$ cat src/rtl/sid_voice_vca_pkg.sv
// Shared SID constants and the VCA state encoding.
// The widths are the defaults used by the voice datapath (oscillator,
// envelope, VCA and mixer). The VCA state type is exported so that
// checkers can decode the debug state output.
package sid_voice_vca_pkg;

  localparam int SID_WAVE_W   = 12;  // oscillator waveform width (unsigned)
  localparam int SID_ENV_W    = 8;   // envelope level width (unsigned)
  localparam int SID_SAMPLE_W = 20;  // signed voice sample width

  typedef enum logic [1:0] {
    ST_IDLE = 2'd0,
    ST_MUL  = 2'd1,
    ST_DONE = 2'd2
  } vca_state_e;

endpackage

$ cat src/rtl/sid_voice_vca_mul_serial.sv
// Shift-add serial multiplier: signed multiplicand a_i times unsigned
// multiplier b_i. The product is accumulated over B_W clock steps.
//
// Ports
//   clk_i, rst_i : clock, asynchronous active-high reset
//   start_i      : load operands when idle (ignored while a multiply runs)
//   a_i          : signed multiplicand, sign-extended to P_W bits
//   b_i          : unsigned multiplier
//   done_o       : high during the cycle whose closing edge applies the last step
//   p_o          : accumulator; holds the final product once done_o has been seen
//
// Handshake: start_i is sampled on a clock edge while the core is idle. The
// core then takes B_W steps. done_o is high in the cycle before the final
// edge, so the caller can change state on the same edge as the last step.
module sid_voice_vca_mul_serial #(
  parameter int A_W = 12,
  parameter int B_W = 8,
  parameter int P_W = 20
) (
  input  logic                  clk_i,
  input  logic                  rst_i,
  input  logic                  start_i,
  input  logic signed [A_W-1:0] a_i,
  input  logic [B_W-1:0]        b_i,
  output logic                  done_o,
  output logic [P_W-1:0]        p_o
);

  localparam int CNT_W = (B_W > 1) ? $clog2(B_W) : 1;

  logic [CNT_W-1:0] cnt_q;
  logic [P_W-1:0]   acc_q;
  logic [P_W-1:0]   mcand_q;
  logic [B_W-1:0]   mplier_q;
  logic             run_q;

  always_ff @(posedge clk_i or posedge rst_i) begin
    if (rst_i) begin
      cnt_q    <= '0;
      acc_q    <= '0;
      mcand_q  <= '0;
      mplier_q <= '0;
      run_q    <= 1'b0;
    end else if (run_q) begin
      // Modulo-2^P_W add is exact because the true product fits in P_W bits.
      if (mplier_q[0]) acc_q <= acc_q + mcand_q;
      mcand_q  <= mcand_q << 1;
      mplier_q <= mplier_q >> 1;
      cnt_q    <= cnt_q - 1'b1;
      if (cnt_q == '0) run_q <= 1'b0;
    end else if (start_i) begin
      cnt_q    <= CNT_W'(B_W - 1);
      acc_q    <= '0;
      mcand_q  <= {{(P_W-A_W){a_i[A_W-1]}}, a_i};
      mplier_q <= b_i;
      run_q    <= 1'b1;
    end
  end

  assign done_o = run_q && (cnt_q == '0);
  assign p_o    = acc_q;

endmodule

$ cat src/rtl/sid_voice_vca.sv
// Per-voice amplitude stage. Each CLKen tick it multiplies the offset-binary
// waveform by the envelope level and produces a full-precision signed sample.
//
// Ports
//   CLK, RST  : master clock, asynchronous active-high reset
//   CLKen     : sample strobe, one CLK wide
//   WAVE      : oscillator waveform, unsigned, midpoint 2**(WAVE_W-1)
//   ENV       : envelope level, unsigned
//   MUTE      : forces the captured sample to zero
//   OUT       : signed voice sample, held between VALID pulses
//   VALID     : one-CLK pulse when OUT updates (ENV_W+1 edges after CLKen)
//   BUSY      : multiply in progress (from the capture edge to the output edge)
//   OVERRUN   : sticky, set when CLKen arrives while BUSY; cleared by RST
//   STATE_DBG : current FSM state (vca_state_e encoding)
//
// Handshake: CLKen is a strobe with no back-pressure. It is accepted only in
// IDLE. A strobe seen in MUL or DONE is dropped and flagged in OVERRUN.
// VALID qualifies OUT for exactly one cycle.
module sid_voice_vca
  import sid_voice_vca_pkg::*;
#(
  parameter int WAVE_W = SID_WAVE_W,
  parameter int ENV_W  = SID_ENV_W,
  parameter int OUT_W  = SID_SAMPLE_W
) (
  input  logic              CLK,
  input  logic              RST,
  input  logic              CLKen,
  input  logic [WAVE_W-1:0] WAVE,
  input  logic [ENV_W-1:0]  ENV,
  input  logic              MUTE,
  output logic [OUT_W-1:0]  OUT,
  output logic              VALID,
  output logic              BUSY,
  output logic              OVERRUN,
  output logic [1:0]        STATE_DBG
);

  vca_state_e         state_q;
  logic [OUT_W-1:0]   out_q;
  logic               valid_q;
  logic               busy_q;
  logic               overrun_q;
  logic               mute_q;

  logic               mul_start;
  logic               mul_done;
  logic [OUT_W-1:0]   mul_p;
  logic signed [WAVE_W-1:0] wave_s;

  // Inverting the MSB turns offset binary into two's complement (WAVE - midpoint).
  assign wave_s    = {~WAVE[WAVE_W-1], WAVE[WAVE_W-2:0]};
  assign mul_start = CLKen && (state_q == ST_IDLE);

  sid_voice_vca_mul_serial #(
    .A_W (WAVE_W),
    .B_W (ENV_W),
    .P_W (OUT_W)
  ) u_mul (
    .clk_i   (CLK),
    .rst_i   (RST),
    .start_i (mul_start),
    .a_i     (wave_s),
    .b_i     (ENV),
    .done_o  (mul_done),
    .p_o     (mul_p)
  );

  always_ff @(posedge CLK or posedge RST) begin
    if (RST) begin
      state_q   <= ST_IDLE;
      out_q     <= '0;
      valid_q   <= 1'b0;
      busy_q    <= 1'b0;
      overrun_q <= 1'b0;
      mute_q    <= 1'b0;
    end else begin
      valid_q <= 1'b0;
      // A strobe outside IDLE (including the DONE cycle) is dropped.
      if (CLKen && (state_q != ST_IDLE)) overrun_q <= 1'b1;
      case (state_q)
        ST_IDLE: begin
          if (CLKen) begin
            mute_q  <= MUTE;
            busy_q  <= 1'b1;
            state_q <= ST_MUL;
          end
        end
        ST_MUL: begin
          if (mul_done) state_q <= ST_DONE;
        end
        ST_DONE: begin
          out_q   <= mute_q ? '0 : mul_p;
          valid_q <= 1'b1;
          busy_q  <= 1'b0;
          state_q <= ST_IDLE;
        end
        default: state_q <= ST_IDLE;
      endcase
    end
  end

  assign OUT       = out_q;
  assign VALID     = valid_q;
  assign BUSY      = busy_q;
  assign OVERRUN   = overrun_q;
  assign STATE_DBG = state_q;

endmodule

$ cat config.mk
export PLATFORM = ihp-sg13g2
export DESIGN_NAME = sid_voice_vca
export DESIGN_NICKNAME = d
export VERILOG_FILES = /design/src/rtl/sid_voice_vca_pkg.sv /design/src/rtl/sid_voice_vca_mul_serial.sv /design/src/rtl/sid_voice_vca.sv
export SDC_FILE = /design/constraint.sdc
export NUM_CORES = 1
export LEC_CHECK = 0
export BUFFER_PORTS_ARGS = -buffer_cell sg13g2_buf_2
export CAP_MARGIN = 15
export CELL_PAD_IN_SITES_DETAIL_PLACEMENT = 0
export CELL_PAD_IN_SITES_GLOBAL_PLACEMENT = 1
export CORE_UTILIZATION = 51
export CTS_CLUSTER_DIAMETER = 50
export DETAILED_ROUTE_END_ITERATION = 8
export PLACE_DENSITY_LB_ADDON = 0.15
export SKIP_LAST_GASP = 1
export SLEW_MARGIN = 25
export SYNTH_ARGS = -nofsm -noshare
export SYNTH_HDL_FRONTEND = slang
export SYNTH_SLANG_ARGS = --single-unit
$ cat constraint.sdc
create_clock -name CLK -period 3.65 [get_ports CLK]
set_input_delay 1.095 -clock CLK [delete_from_list [all_inputs] [get_ports CLK]]
set_output_delay 1.095 -clock CLK [all_outputs]
set_load 0.03 [all_outputs]
* Word level (Yosys, flattened, before mapping)
Index checks and enable logic that the tools add are counted.
** Operators by class
- Divide/modulo/power cells :: 0
- $mul :: 0
- Magnitude comparators :: 0
- Shift operators :: 0
- Multiplexer cells :: 19
- Reductions and logical operators :: 12
- Equal/unequal tests :: 5
- Add/subtract/negate cells :: 2
- Bitwise logic cells :: 1
** Operators with widths (count)
- 2-to-1 mux 20 bit :: 6
- adder 20 bit :: 1
- 2-to-1 mux 8 bit :: 2
- AND reduction 2 bit :: 4
- 2-to-1 mux 3 bit :: 2
- nonzero test 2 bit :: 3
- 2-to-1 mux 1 bit :: 5
- 2-to-1 mux 2 bit :: 2
- != test 2 bit, second input constant :: 2
- case mux 2 bit (2 select lines) :: 1
- logical AND 1 bit :: 3
- zero test 3 bit :: 1
- subtractor 3 x 1 -> 3 bit, second input constant :: 1
- equality test 2 x 1 -> 1 bit, second input constant :: 1
- equality test 2 bit, second input constant :: 1
- zero test 2 bit :: 1
- != test 2 x 1 -> 1 bit, second input constant :: 1
- case mux 1 bit (2 select lines) :: 1
- inverter 1 bit :: 1
** Storage, ports and cells
- Register bits after elaboration :: 78
- ROM bits :: 0
- Input bits :: 24
- Word-level logic and storage cells :: 50
- Memories kept :: 0
- Bits in writable memories :: 0
- Output and inout port bits :: 25
- Bits in latches :: 0

* Depth between registers and ports, before layout
Gate-level depths: netlist (run 1).
- Depth after elaboration :: 4
- Depth in mapped cells :: 14
- Mapped depth without buffers :: 10

* Cells and area by module
Synthesis (run 1) repeated with hierarchy kept, for this count alone.
** Unflattened totals
- Cells, all modules :: 535
- Area total of the unflattened synthesis :: 8293.3 um^2
** By module, submodules not included
- sid_voice_vca_mul_serial :: instances 1, cells an instance 427, area an instance 6261.2 um^2
- sid_voice_vca :: instances 1, cells an instance 108, area an instance 2032.1 um^2

* Least setup slack after synthesis (run 1)
Ideal clock, no wire load.
- Kind :: input-to-reg
- From :: input port CLKen
- To :: register u_mul.acc_q[16], in the netlist u_mul.p_o[16]
- Setup slack :: 1.530 ns
- Buffers on the path :: 2
- Stages :: 9
- Data arrival time :: 1.997 ns
- Setup time :: 0.123 ns
- Path through :: nor2b_1 nor2b_1 buf_1 a21o_1 buf_1 nand3_1 nor4_1 nand2b_1 o21ai_1
** On the way
- Word-level cells in the longest chain between the ends :: 3
** Ends and longest elaborated chain
- start: declaration :: line sid_voice_vca.sv:28 : input logic CLKen,
- logical AND 1 bit :: line sid_voice_vca.sv:53 : assign mul_start = CLKen && (state_q == ST_IDLE);
- nonzero test 2 bit (no line)
- AND reduction 2 bit (no line)
- end signal: assignment :: line sid_voice_vca_mul_serial.sv:46 : if (mplier_q[0]) acc_q <= acc_q + mcand_q;
- end: declaration :: line sid_voice_vca_mul_serial.sv:32 : logic [P_W-1:0] acc_q;
No other way between the ends.
A chain may end at the register's enable or synchronous reset.

* Final worst setup path (run 1)
- From :: input port CLKen
- To :: register u_mul.mcand_q[6]
** On the way
- Word-level cells in the longest chain between the ends :: 2
** Ends and longest elaborated chain
- logical AND 1 bit :: line sid_voice_vca.sv:53
- nonzero test 2 bit (no line)
- end signal: assignment :: line sid_voice_vca_mul_serial.sv:47 : mcand_q <= mcand_q << 1;
- end signal: assignment :: line sid_voice_vca_mul_serial.sv:54 : mcand_q <= {{(P_W-A_W){a_i[A_W-1]}}, a_i};
- end: declaration :: line sid_voice_vca_mul_serial.sv:33 : logic [P_W-1:0] mcand_q;
No other way between the ends.

==> key figures, run 1 <==
Clock network
  – Clk Tree Root Cell: buf_4
  – CTS tree: built
  – H-Tree Depth: 4
  – Clk buf depth: 2
  – # hold bufs at CTS: 0
  – Worst-path clk slew: 30 ps
  – Clock Latency Late Sink: 330 ps
  – CTS sink count: 78
  – Post-CTS Setup Repair Bufs: 0
  – TritonCTS Buffers: 17
  – Post-cts gate resize count: 0

Floorplanning
  – Number of top-level pins: 49
  – Die span in x: 163 um
  – CORE AREA: 15900 um^2
  – Die footprint: 26700 um^2
  – Height of the die: 163 um
  – Cell row count: 33
  – Starting Density: 0.527
  – TAP cells: 0

Outcome
  – Violated checks: fanout limit
  – Status: complete, but fails checks

Placed design
  – Placed inst area: 8620 um^2
  – Placed Cells: 602
  – IO buf count: 48
  – Setup WS pre-CTS: 934 ps
  – DPL Wire Length: 11.0 mm
  – Final RePlAce weighted congestion: 0.498

Setup path
  – Required @ worst endpoint: 3860 ps
  – CP max-delay cell: nor2b_1
  – Critical-path cell list: buf_2 -> nor2b_1 -> nor2b_1 -> buf_1 -> buf_2 -> buf_1 -> buf_1 -> mux2_1 -> nand2_1 -> o21ai_1
  – Kind of critical path: in2reg
  – WP data arrival: 2570 ps
  – Crit-path max FO: 8
  – Most frequent CP cell: buf_1
  – Worst setup SP type: primary input
  – Worst Setup End Kind: flop
  – Largest delay share family, worst path: buffers and inverters
  – CP Buf/Inv Count: 5
  – Largest stage delay, worst path: 310 ps

Flow run
  – # Max-Cap Violations: 0

Timing
  – Fin Setup TNS: 0 ps
  – Fin crit share: 0.647
  – Max-fanout violation count: 1
  – Max-slew headroom: 0.831
  – Worst-Margin Slew: 424 ps
  – Final hold viol count: 0
  – RSZ-0062 raised after global routing: no
  – Setup violations, final: 0
  – Fmax: 0.424 GHz
  – Final worst slack: 1290 ps
  – Fin crit period: 2360 ps
  – Max-slew violations: 0
  – Clk_skew: 4.63 ps

Final layout
  – Final layout net count: 645
  – Finished Core Util: 0.567
  – Fin area: 9030 um^2
  – Ant. Diodes: 0
  – Area Overhead vs Synth: 7.57%
  – Finished Layout Cells: 621
  – Layout cell share with drive strength beyond 1: 0.121

Routing
  – DR iter-0 viols: 194
  – Antenna-violating nets left: 0
  – Vias per cell: 6.22
  – # DRC: 0
  – Total number of vias: 3864
  – Final wirelength: 14.2 mm
  – Routed WL per cell: 22.9 um
  – Drt pass-1 iters: 4

Global route
  – Via count of the first global-routing pass: 3948
  – First-pass GRT wire length: 23.2 mm
  – Grt total ovfl: 0
  – Total GRT Usage: 0.0751
  – Largest net degree at the start of global routing: 17
  – Initial antenna violation count: 0

Logic synthesis
  – Seq/Total Area, Yosys: 0.455
  – Register bit count reported by yosys: 78
  – Post-Syn Area: 8390 um^2
  – Syn avg cell area: 15.0 um^2
  – Cells after Synth: 560
  – Yosys warns: 1
  – Synthesized Nets: 584
  – Synth cell types: 35

Pwr
  – Pwr per Cell Area: 359 nW/um^2
  – Leak: 470 nW
  – VDD IR max: 4.47 mV

Hold path
  – Worst hold path class: reg2reg
==> area by class of cell <==
cell class / instances / area [um^2]
fillers: 909 / 6900
multi-input cells: 404 / 3880
flip-flops and latches: 78 / 3820
repair buffers: 97 / 793
clock buffers: 17 / 392
inverters: 23 / 125
clock inverters: 2 / 10.9
==> cells by family (layout without fill, tap and decap cells) <==
group	count (synthesis)	in the layout	share of synthesized area
flip-flops	78	78	0.455
AO/OA/AOI/OAI	164	164	0.192
AND/OR/NAND/NOR	217	217	0.229
buffers and inverters	78	139	0.0817
multiplexers	4	4	0.00865
XOR/XNOR	19	19	0.0329
==> metal layers <==
metal | vias to the layer above | wire (um) | track usage
Metal5 | - | 0 | 0
Metal3 | 67 | 7010 | 0.130
Metal1 | 2082 | - | -
Metal2 | 1715 | 6880 | 0.175
Metal4 | 0 | 345 | 0
==> worst paths after layout <==
check,startpoint,endpoint,slack [ps],depth (start not counted)
max in group asynchronous,RST,u_mul.p_o[18]$_DFFE_PP0P_,1760,5
min,u_mul.mplier_q[2]$_DFFE_PP0P_,u_mul.mplier_q[1]$_DFFE_PP0P_,280,2
max reg2reg,u_mul.p_o[0]$_DFFE_PP0P_,u_mul.p_o[19]$_DFFE_PP0P_,1570,10
min reg2reg,u_mul.mplier_q[2]$_DFFE_PP0P_,u_mul.mplier_q[1]$_DFFE_PP0P_,280,2
max,CLKen,u_mul.mcand_q[6]$_DFFE_PP0P_,1290,10
min in group asynchronous,RST,u_mul.p_o[2]$_DFFE_PP0P_,1140,2
==> cells in the mapped netlist, drive strengths merged <==
master | number | area (um^2)
or2 | 7 | 65.3
nor4 | 11 | 142
nor2 | 25 | 185
or4 | 2 | 29.0
a21o | 20 | 254
xnor2 | 15 | 218
a22oi | 6 | 65.1
or3 | 9 | 118
nor2b | 14 | 127
nand3b | 3 | 38.1
nand4 | 6 | 65.3
buf | 55 | 561
nor3 | 17 | 161
o21ai | 89 | 807
inv | 23 | 125
nand3 | 11 | 99.8
a21oi | 41 | 372
and2 | 6 | 54.4
and3 | 3 | 38.1
mux2 | 4 | 72.6
dfrbpq | 78 | 3820
nand2 | 80 | 584
a221oi | 8 | 116
nand2b | 23 | 214
xor2 | 4 | 58.1
==> through the flow <==
stage	hold WS, ps	total power [mW]
after floorplan	260	2.50
after global placement	270	2.67
after detailed placement	273	2.70
after CTS	280	3.26
after global routing	292	3.44
final	276	3.24
==> sequential cells by signal (all words and copies together) (netlist names) <==
signal	count
BUSY	1
OUT	20
OVERRUN	1
STATE_DBG	2
VALID	1
mute_q	1
u_mul.cnt_q	3
u_mul.mcand_q	20
u_mul.mplier_q	8
u_mul.p_o	20
u_mul.run_q	1
==> worst register-to-register path, stage by stage (launching register included) <==
cell	delay, ps
dfrbpq_1	230
a22oi_1	170
nor4_2	90
nand2b_2	160
a221oi_1	390
or3_2	260
a221oi_1	110
nor4_2	160
xor2_1	190
a21oi_1	100
o21ai_1	90
==> report_power, final <==
group | switching (mW) | internal (mW) | total (mW)
Combinational | 0.559 | 0.384 | 0.943
Sequential | 0.196 | 1.55 | 1.74
Clock | 0.221 | 0.331 | 0.553
Total | 0.976 | 2.26 | 3.24
==> placed cells by master (no fill, tap or decap), drive strengths merged <==
cell type / Yosys / layout
a21oi: 41 / 41
xnor2: 15 / 15
nand2b: 23 / 23
nor2b: 14 / 14
dfrbpq: 78 / 78
inv: 23 / 25
nor2: 25 / 25
or4: 2 / 2
nand3: 11 / 11
and2: 6 / 6
nand4: 6 / 6
xor2: 4 / 4
nand3b: 3 / 3
a21o: 20 / 20
a22oi: 6 / 6
a221oi: 8 / 8
nand2: 80 / 80
and3: 3 / 3
nor4: 11 / 11
buf: 55 / 114
nor3: 17 / 17
o21ai: 89 / 89
or3: 9 / 9
or2: 7 / 7
mux2: 4 / 4
No activity file was read; power rests on OpenSTA's default activity.
==> inputs of run 2 (changes only) <==
Settings changed: ABC_AREA from default to 1, CORE_UTILIZATION 51 to 46.
Clock period 3.65 ns to 2.41 ns, I/O delays scaled along.
==> run 2 against run 1 <==
Against the previous run: the flow still finishes with violations (fanout limit); final area fell by 9.7%; worst hold slack improved by 4.5 ps; routed wire length fell by 9.2%; sequential share of layout area rose by 4.5 points; register-to-register slack got worse by 1100 ps; clock power rose by 52%; critical endpoint is now u_mul.p_o[19]$_DFFE_PP0P_; largest power group unchanged.
==> key figures, run 2 <==
Placed design
  – IO buf count: 48 (unchanged)
  – Setup WS pre-CTS: 411 ps (was 934 ps)
  – Placed Cells: 558 (was 602)
  – Final RePlAce weighted congestion: 0.482 (was 0.498)
  – DPL Wire Length: 9.96 mm (was 11.0 mm)

Floorplanning
  – TAP cells: 0 (unchanged)
  – Die footprint: 25500 um^2 (was 26700 um^2)
  – CORE AREA: 15000 um^2 (was 15900 um^2)
  – Die span in x: 160 um (was 163 um)
  – Height of the die: 160 um (was 163 um)
  – Starting Density: 0.476 (was 0.527)
  – Cell row count: 32 (was 33)
  – Number of top-level pins: 49 (unchanged)

Hold path
  – Worst hold path class: reg2reg (unchanged)

Final layout
  – Finished Layout Cells: 577 (was 621)
  – Commonest non-fill, non-tap cell in the layout: nand2_1 (was o21ai_1)
  – Finished Core Util: 0.542 (was 0.567)
  – Ant. Diodes: 0 (unchanged)
  – Final layout net count: 601 (was 645)
  – Layout fillers: 864 (was 909)
  – Layout cell share with drive strength beyond 1: 0.168 (was 0.121)
  – Area Overhead vs Synth: 13.9% (was 7.57%)
  – Most frequent cells in the layout: 116 x nand2_1, 78 x dfrbpq_1, 61 x inv_1, 56 x o21ai_1, 52 x nand3_1 (was 89 x o21ai_1, 79 x nand2_1, 78 x dfrbpq_1, 49 x buf_2, 48 x buf_1)

Logic synthesis
  – Seq/Total Area, Yosys: 0.534 (was 0.455)
  – Share of the synthesized area in the top cell type: 0.534 (was 0.455)
  – Cells after Synth: 488 (was 560)
  – Syn avg cell area: 14.7 um^2 (was 15.0 um^2)
  – Yosys top cell by area: dfrbpq_1 (unchanged)
  – Top FF cell, synth: dfrbpq_1 (unchanged)
  – Synthesized Nets: 512 (was 584)
  – Area contributors post-synth: dfrbpq_1 53%, nand2_1 12%, o21ai_1 7.1% (was dfrbpq_1 46%, o21ai_1 9.6%, nand2_1 6.8%)
  – Post-Syn Area: 7160 um^2 (was 8390 um^2)
  – Register bit count reported by yosys: 78 (unchanged)
  – Synth cell types: 26 (was 35)
  – Post-synth top cells: 116 x nand2_1, 78 x dfrbpq_1, 59 x inv_1 (was 89 x o21ai_1, 79 x nand2_1, 78 x dfrbpq_1)
  – Most common cell in the netlist: nand2_1 (was o21ai_1)
  – Yosys warns: 1 (unchanged)

Pwr
  – Pwr per Cell Area: 580 nW/um^2 (was 359 nW/um^2)
  – Net Sw Frac: 0.290 (was 0.301)
  – Clock power share: 0.177 (was 0.171)
  – Int Pwr: 3.36 mW (was 2.26 mW)
  – Leak: 471 nW (was 470 nW)
  – Sequential fraction of design power: 0.551 (was 0.538)
  – VDD IR max: 11.5 mV (was 4.47 mV)
  – P_sw: 1.37 mW (was 0.976 mW)
  – Combinational group share of total power: 0.272 (was 0.291)

Clock network
  – Post-CTS Setup Repair Bufs: 0 (unchanged)
  – H-Tree Depth: 4 (unchanged)
  – Worst-path clk slew: 30 ps (about the same)
  – CTS sink count: 78 (unchanged)
  – Post-cts gate resize count: 0 (unchanged)
  – # hold bufs at CTS: 0 (unchanged)
  – Clock Latency Late Sink: 330 ps (about the same)
  – Clk buf depth: 2 (unchanged)
  – Clk Tree Root Cell: buf_4 (unchanged)
  – TritonCTS Buffers: 17 (unchanged)
  – CTS tree: built (unchanged)

Timing
  – Fmax: 0.516 GHz
  – Final worst slack: 473 ps (was 1290 ps)
  – Max-slew violations: 0 (unchanged)
  – Final hold viol count: 0 (unchanged)
  – Fin Setup TNS: 0 ps (unchanged)
  – Fin crit period: 1940 ps
  – Fin crit share: 0.804
  – Hold Slack: 280 ps (was 276 ps)
  – Setup violations, final: 0 (unchanged)
  – Worst-Margin Slew: 402 ps (was 424 ps)
  – Clk_skew: 4.93 ps (was 4.63 ps)
  – RSZ-0062 raised after global routing: no (unchanged)
  – Max-fanout violation count: 1 (unchanged)
  – Max-slew headroom: 0.840 (was 0.831)

Outcome
  – Status: complete, but fails checks (unchanged)
  – Violated checks: fanout limit (unchanged)

Setup path
  – Worst Setup End Kind: flop (unchanged)
  – Required @ worst endpoint: 2630 ps (was 3860 ps)
  – Largest stage delay, worst path: 230 ps (was 310 ps)
  – Worst setup SP type: flop (was primary input)
  – Kind of critical path: reg2reg (was in2reg)
  – Crit-path max FO: 4 (was 8)
  – WP data arrival: 2150 ps (was 2570 ps)
  – CP max-delay cell: dfrbpq_1 (was nor2b_1)
  – Most frequent CP cell: nand2_2 (was buf_1)

Routing
  – Antenna-violating nets left: 0 (unchanged)
  – Final wirelength: 12.9 mm (was 14.2 mm)
  – WL Metal2: 6.93 mm (was 6.88 mm)
  – Total number of vias: 3298 (was 3864)
  – Routed WL per cell: 22.4 um (was 22.9 um)
  – Metal3 routed WL: 5.72 mm (was 7.01 mm)
  – DR iter-0 viols: 137 (was 194)
  – Drt pass-1 iters: 4 (unchanged)
  – Vias per cell: 5.72 (was 6.22)
  – # DRC: 0 (unchanged)
  – WL Metal4: 270 um (was 345 um)

Global route
  – Initial antenna violation count: 0 (unchanged)
  – First-pass GRT wire length: 21.1 mm (was 23.2 mm)
  – Via count of the first global-routing pass: 3287 (was 3948)
  – Largest net degree at the start of global routing: 17 (unchanged)
  – Total GRT Usage: 0.0722 (was 0.0751)
  – Grt total ovfl: 0 (unchanged)

Flow run
  – # Max-Cap Violations: 0 (unchanged)
[run 2: cell count changes after synthesis, moves of 27 or more]
cell     delta
inv_1      +36
nand2_1    +37
o21ai_1    -33
a21oi_1    -27
nand3_1    +41
[run 2: layout make-up]
type / instances / area [um^2] / area share
clock inverter: 2 / 10.9 / 0.00134
timing repair buffer: 85 / 717 / 0.0879
multi-input combinational: 332 / 2860 / 0.350
inverter: 63 / 357 / 0.0438
clock buffer: 17 / 392 / 0.0481
sequential: 78 / 3820 / 0.469
[run 2: critical path, delay by kind of cell, from the launching register on]
family | cells | cell delay, ps
AO/OA/AOI/OAI | 1 | 150
flip-flops | 1 | 230
AND/OR/NAND/NOR | 24 | 1430
[run 2: metal layers]
metal   share of wire  up-vias  track usage
Metal1              -     1803            -
Metal2           0.54     1440        0.183
Metal3           0.44       55        0.114
Metal4          0.021        0            0
Metal5              0        -            0
[run 2: final timing paths]
kind / depth (start not counted) / to / startpoint / slack, ps
setup / recovery: 25 / u_mul.p_o[19]$_DFFE_PP0P_ / u_mul.mcand_q[0]$_DFFE_PP0P_ / 470
hold / removal: 1 / STATE_DBG[1]$_DFFE_PP0P_ / u_mul.cnt_q[2]$_DFFE_PP0P_ / 280
setup reg to reg: 25 / u_mul.p_o[19]$_DFFE_PP0P_ / u_mul.mcand_q[0]$_DFFE_PP0P_ / 470
hold reg to reg: 1 / STATE_DBG[1]$_DFFE_PP0P_ / u_mul.cnt_q[2]$_DFFE_PP0P_ / 280
max in group asynchronous: 4 / u_mul.mcand_q[6]$_DFFE_PP0P_ / RST / 1120
min in group asynchronous: 2 / u_mul.mplier_q[2]$_DFFE_PP0P_ / RST / 750
[run 2: power by group through the flow]
stage / Clock, mW / Sequential (mW) / Combinational (mW)
2_1_floorplan: 0 / 2.66 / 0.866
3_3_place_gp: 0 / 2.62 / 1.27
3_5_place_dp: 0 / 2.63 / 1.29
4_1_cts: 0.857 / 2.61 / 1.29
5_1_grt: 0.914 / 2.65 / 1.45
6_report: 0.838 / 2.60 / 1.28
[run 2: per-stage QoR]
stage	area, um^2	power (mW)
after floorplan	7160	3.53
after global placement	7750	3.89
after detailed placement	7750	3.92
after CTS	8150	4.76
after global routing	8150	5.02
final	8150	4.73
[run 2: cells by family (layout without fill, tap and decap cells)]
group | after synthesis | count (layout) | synth area share
simple gates | 246 | 246 | 0.282
xor+xnor | 6 | 6 | 0.0122
buf+inv | 78 | 167 | 0.0674
compound gates | 80 | 80 | 0.105
flops | 78 | 78 | 0.534
==> inputs of run 3 (changes only) <==
Clock period 2.41 ns to 2 ns, I/O delays scaled along.
==> run 3 against run 2 <==
Against the previous run: the flow finishes with violations (fanout limit, setup timing); combinational power increased by 25%; utilization is 2.4 points higher; first-iteration DRC count is 2.9% lower; setup slack worse by 550 ps; worst hold slack got worse by 5.6 ps; critical path depth is 1 lower; cell count is 8.3% higher; global-route usage is 0.26 points lower; highest routed layer unchanged.
==> key figures, run 3 (synthesized netlist as in run 2, its figures left out) <==
Clock network
  – Worst-path clk slew: 30 ps (about the same)
  – CTS tree: built (unchanged)
  – Clk Tree Root Cell: buf_4 (unchanged)
  – Clk buf depth: 2 (unchanged)
  – CTS sink count: 78 (unchanged)
  – H-Tree Depth: 4 (unchanged)
  – TritonCTS Buffers: 17 (unchanged)
  – Clock Latency Late Sink: 340 ps (was 330 ps)

Pwr
  – Leak: 450 nW (was 471 nW)
  – Clock power share: 0.176 (was 0.177)
  – Total power: 5.74 mW (was 4.73 mW)
  – Combinational group share of total power: 0.279 (was 0.272)
  – P_sw: 1.67 mW (was 1.37 mW)
  – Sequential fraction of design power: 0.546 (was 0.551)
  – VDD IR max: 9.17 mV (was 11.5 mV)
  – Pwr per Cell Area: 675 nW/um^2 (was 580 nW/um^2)
  – Net Sw Frac: 0.291 (was 0.290)
  – Int Pwr: 4.07 mW (was 3.36 mW)

Global route
  – Initial antenna violation count: 0 (unchanged)
  – Grt total ovfl: 0 (unchanged)
  – Largest net degree at the start of global routing: 17 (unchanged)
  – Via count of the first global-routing pass: 3365 (was 3287)
  – Total GRT Usage: 0.0696 (was 0.0722)
  – First-pass GRT wire length: 20.4 mm (was 21.1 mm)

Setup path
  – WP data arrival: 2290 ps (was 2150 ps)
  – Reg2reg start: u_mul.p_o[1]$_DFFE_PP0P_ (was u_mul.mcand_q[0]$_DFFE_PP0P_)
  – R2r setup slk: -80 ps (was 470 ps)
  – Kind of critical path: reg2reg (unchanged)
  – Critical Path Source: u_mul.p_o[1]$_DFFE_PP0P_ (was u_mul.mcand_q[0]$_DFFE_PP0P_)
  – CP endpoint: u_mul.p_o[2]$_DFFE_PP0P_ (was u_mul.p_o[19]$_DFFE_PP0P_)
  – Crit-path max FO: 4 (unchanged)
  – Worst Setup End Kind: flop (unchanged)
  – RR Endpoint: u_mul.p_o[2]$_DFFE_PP0P_ (was u_mul.p_o[19]$_DFFE_PP0P_)
  – Worst setup SP type: flop (unchanged)
  – Required @ worst endpoint: 2210 ps (was 2630 ps)
  – Reg2reg path depth: 24 (was 25)

Final layout
  – Ant. Diodes: 0 (unchanged)
  – Layout cell share with drive strength beyond 1: 0.162 (was 0.168)
  – Most frequent cells in the layout: 114 x nand2_1, 84 x buf_1, 74 x dfrbpq_1, 60 x inv_1, 56 x o21ai_1 (was 116 x nand2_1, 78 x dfrbpq_1, 61 x inv_1, 56 x o21ai_1, 52 x nand3_1)
  – Commonest non-fill, non-tap cell in the layout: nand2_1 (unchanged)
  – Final layout net count: 649 (was 601)
  – Fin area: 8510 um^2 (was 8150 um^2)
  – Area Overhead vs Synth: 18.8% (was 13.9%)

Routing
  – WL Metal2: 7.08 mm (was 6.93 mm)
  – Drt pass-1 iters: 4 (unchanged)
  – # DRC: 0 (unchanged)
  – Final wirelength: 13.4 mm (was 12.9 mm)
  – WL Metal4: 387 um (was 270 um)
  – Uppermost layer routed: Metal4 (unchanged)
  – Antenna-violating nets left: 0 (unchanged)
  – Total number of vias: 3474 (was 3298)
  – Metal3 routed WL: 5.91 mm (was 5.72 mm)
  – Routed WL per cell: 21.4 um (was 22.4 um)
  – DR iter-0 viols: 133 (was 137)
  – Vias per cell: 5.56 (was 5.72)

Timing
  – Worst-Margin Slew: 329 ps (was 402 ps)
  – Final worst slack: -80.9 ps (was 473 ps)
  – Max-fanout violation count: 1 (unchanged)
  – Max-slew violations: 0 (unchanged)
  – Fmax: 0.481 GHz (was 0.516 GHz)
  – Fin crit share: 1.04 (was 0.804)
  – RSZ-0062 raised after global routing: yes (was no)
  – Max-slew headroom: 0.869 (was 0.840)
  – Setup violations, final: 1 (was 0)
  – Fin crit period: 2080 ps (was 1940 ps)
  – Clk_skew: 6.35 ps (was 4.93 ps)
  – Final hold viol count: 0 (unchanged)

Placed design
  – IO buf count: 48 (unchanged)
  – Setup WS pre-CTS: 148 ps (was 411 ps)
  – DPL Wire Length: 9.69 mm (was 9.96 mm)
  – Final RePlAce weighted congestion: 0.482 (unchanged)
  – Placed inst area: 7760 um^2 (was 7750 um^2)

Floorplanning
  – Die footprint: 25500 um^2 (unchanged)
  – CORE AREA: 15000 um^2 (unchanged)
  – Cell row count: 32 (unchanged)
  – Die span in x: 160 um (unchanged)
  – Height of the die: 160 um (unchanged)
  – Starting Density: 0.476 (unchanged)
  – Number of top-level pins: 49 (unchanged)
  – TAP cells: 0 (unchanged)

Outcome
  – Violated checks: fanout limit, setup timing (was fanout limit)
  – Status: complete, but fails checks (unchanged)

Hold path
  – Worst hold path class: reg2reg (unchanged)

Flow run
  – # Max-Cap Violations: 0 (unchanged)
## run 3: cell count changes in the layout (fill, tap and decap cells not counted)
cell,delta
buf_1,+51
inv_1,-1
buf_2,-2
nand2_2,+2
dfrbpq_2,+4
inv_2,+1
buf_4,-1
nand2_1,-2
dfrbpq_1,-4
## run 3: how the worst min path moves through the flow
stage	start	endpoint	slack, ps	cells after the start
after floorplan	u_mul.cnt_q[2]$_DFFE_PP0P_	STATE_DBG[1]$_DFFE_PP0P_	250	1
after global placement	u_mul.cnt_q[2]$_DFFE_PP0P_	STATE_DBG[1]$_DFFE_PP0P_	260	1
after detailed placement	u_mul.cnt_q[2]$_DFFE_PP0P_	STATE_DBG[1]$_DFFE_PP0P_	270	1
after CTS	u_mul.cnt_q[2]$_DFFE_PP0P_	STATE_DBG[1]$_DFFE_PP0P_	280	1
after global routing	u_mul.cnt_q[2]$_DFFE_PP0P_	STATE_DBG[1]$_DFFE_PP0P_	300	1
final	u_mul.cnt_q[2]$_DFFE_PP0P_	STATE_DBG[1]$_DFFE_PP0P_	270	1
## run 3: metrics by stage
step	hold WS (ps)	std cells	TNS (ps)	utilization
after CTS	277	580	0	0.543
after global routing	297	625	-238	0.566
final	275	625	-80.9	0.566
after floorplan	252	488	0	-
after global placement	263	561	0	0.516
after detailed placement	267	561	0	0.516
## run 3: layout make-up
type                            count  area [um^2]
Clock buffer                       17          392
Clock inverter                      2         10.9
Fill cell                         850         6530
Inverter                           63          359
Multi-Input combinational cell    332         2860
Sequential cell                    78         3830
Timing Repair Buffer              133         1050
## run 3: routing by layer
metal | vias to the layer above | track usage
Metal1 | 1898 | -
Metal2 | 1518 | 0.168
Metal3 | 58 | 0.116
Metal4 | 0 | 0
Metal5 | - | 0
## run 3: worst max-delay path, cell delays in order (launching register included)
cell	delay, ps
dfrbpq_2	200
nor2_2	70
o21ai_1	100
nand2_2	60
buf_1	70
buf_1	60
buf_1	70
buf_1	60
buf_1	70
buf_1	90
buf_1	70
buf_1	70
buf_1	70
buf_1	60
buf_1	70
buf_1	70
buf_1	70
buf_1	70
buf_1	80
buf_1	70
buf_1	60
buf_1	70
buf_1	90
nand2_2	60
o21ai_1	120
## run 3: power groups by stage
stage	logic (mW)	clock network [mW]	registers, mW
floorplan	1.04	0	3.20
global placement	1.56	0	3.15
detailed placement	1.57	0	3.16
CTS	1.58	1.03	3.14
global route	1.82	1.10	3.19
finish	1.60	1.01	3.13
## run 3: repair_timing
item,4_1_cts,5_1_grt
endpoints found under the setup margin,0,4
gates resized for setup,0,6
endpoints found under the hold margin,0,0
setup buffers,0,45
hold buffers,0,0
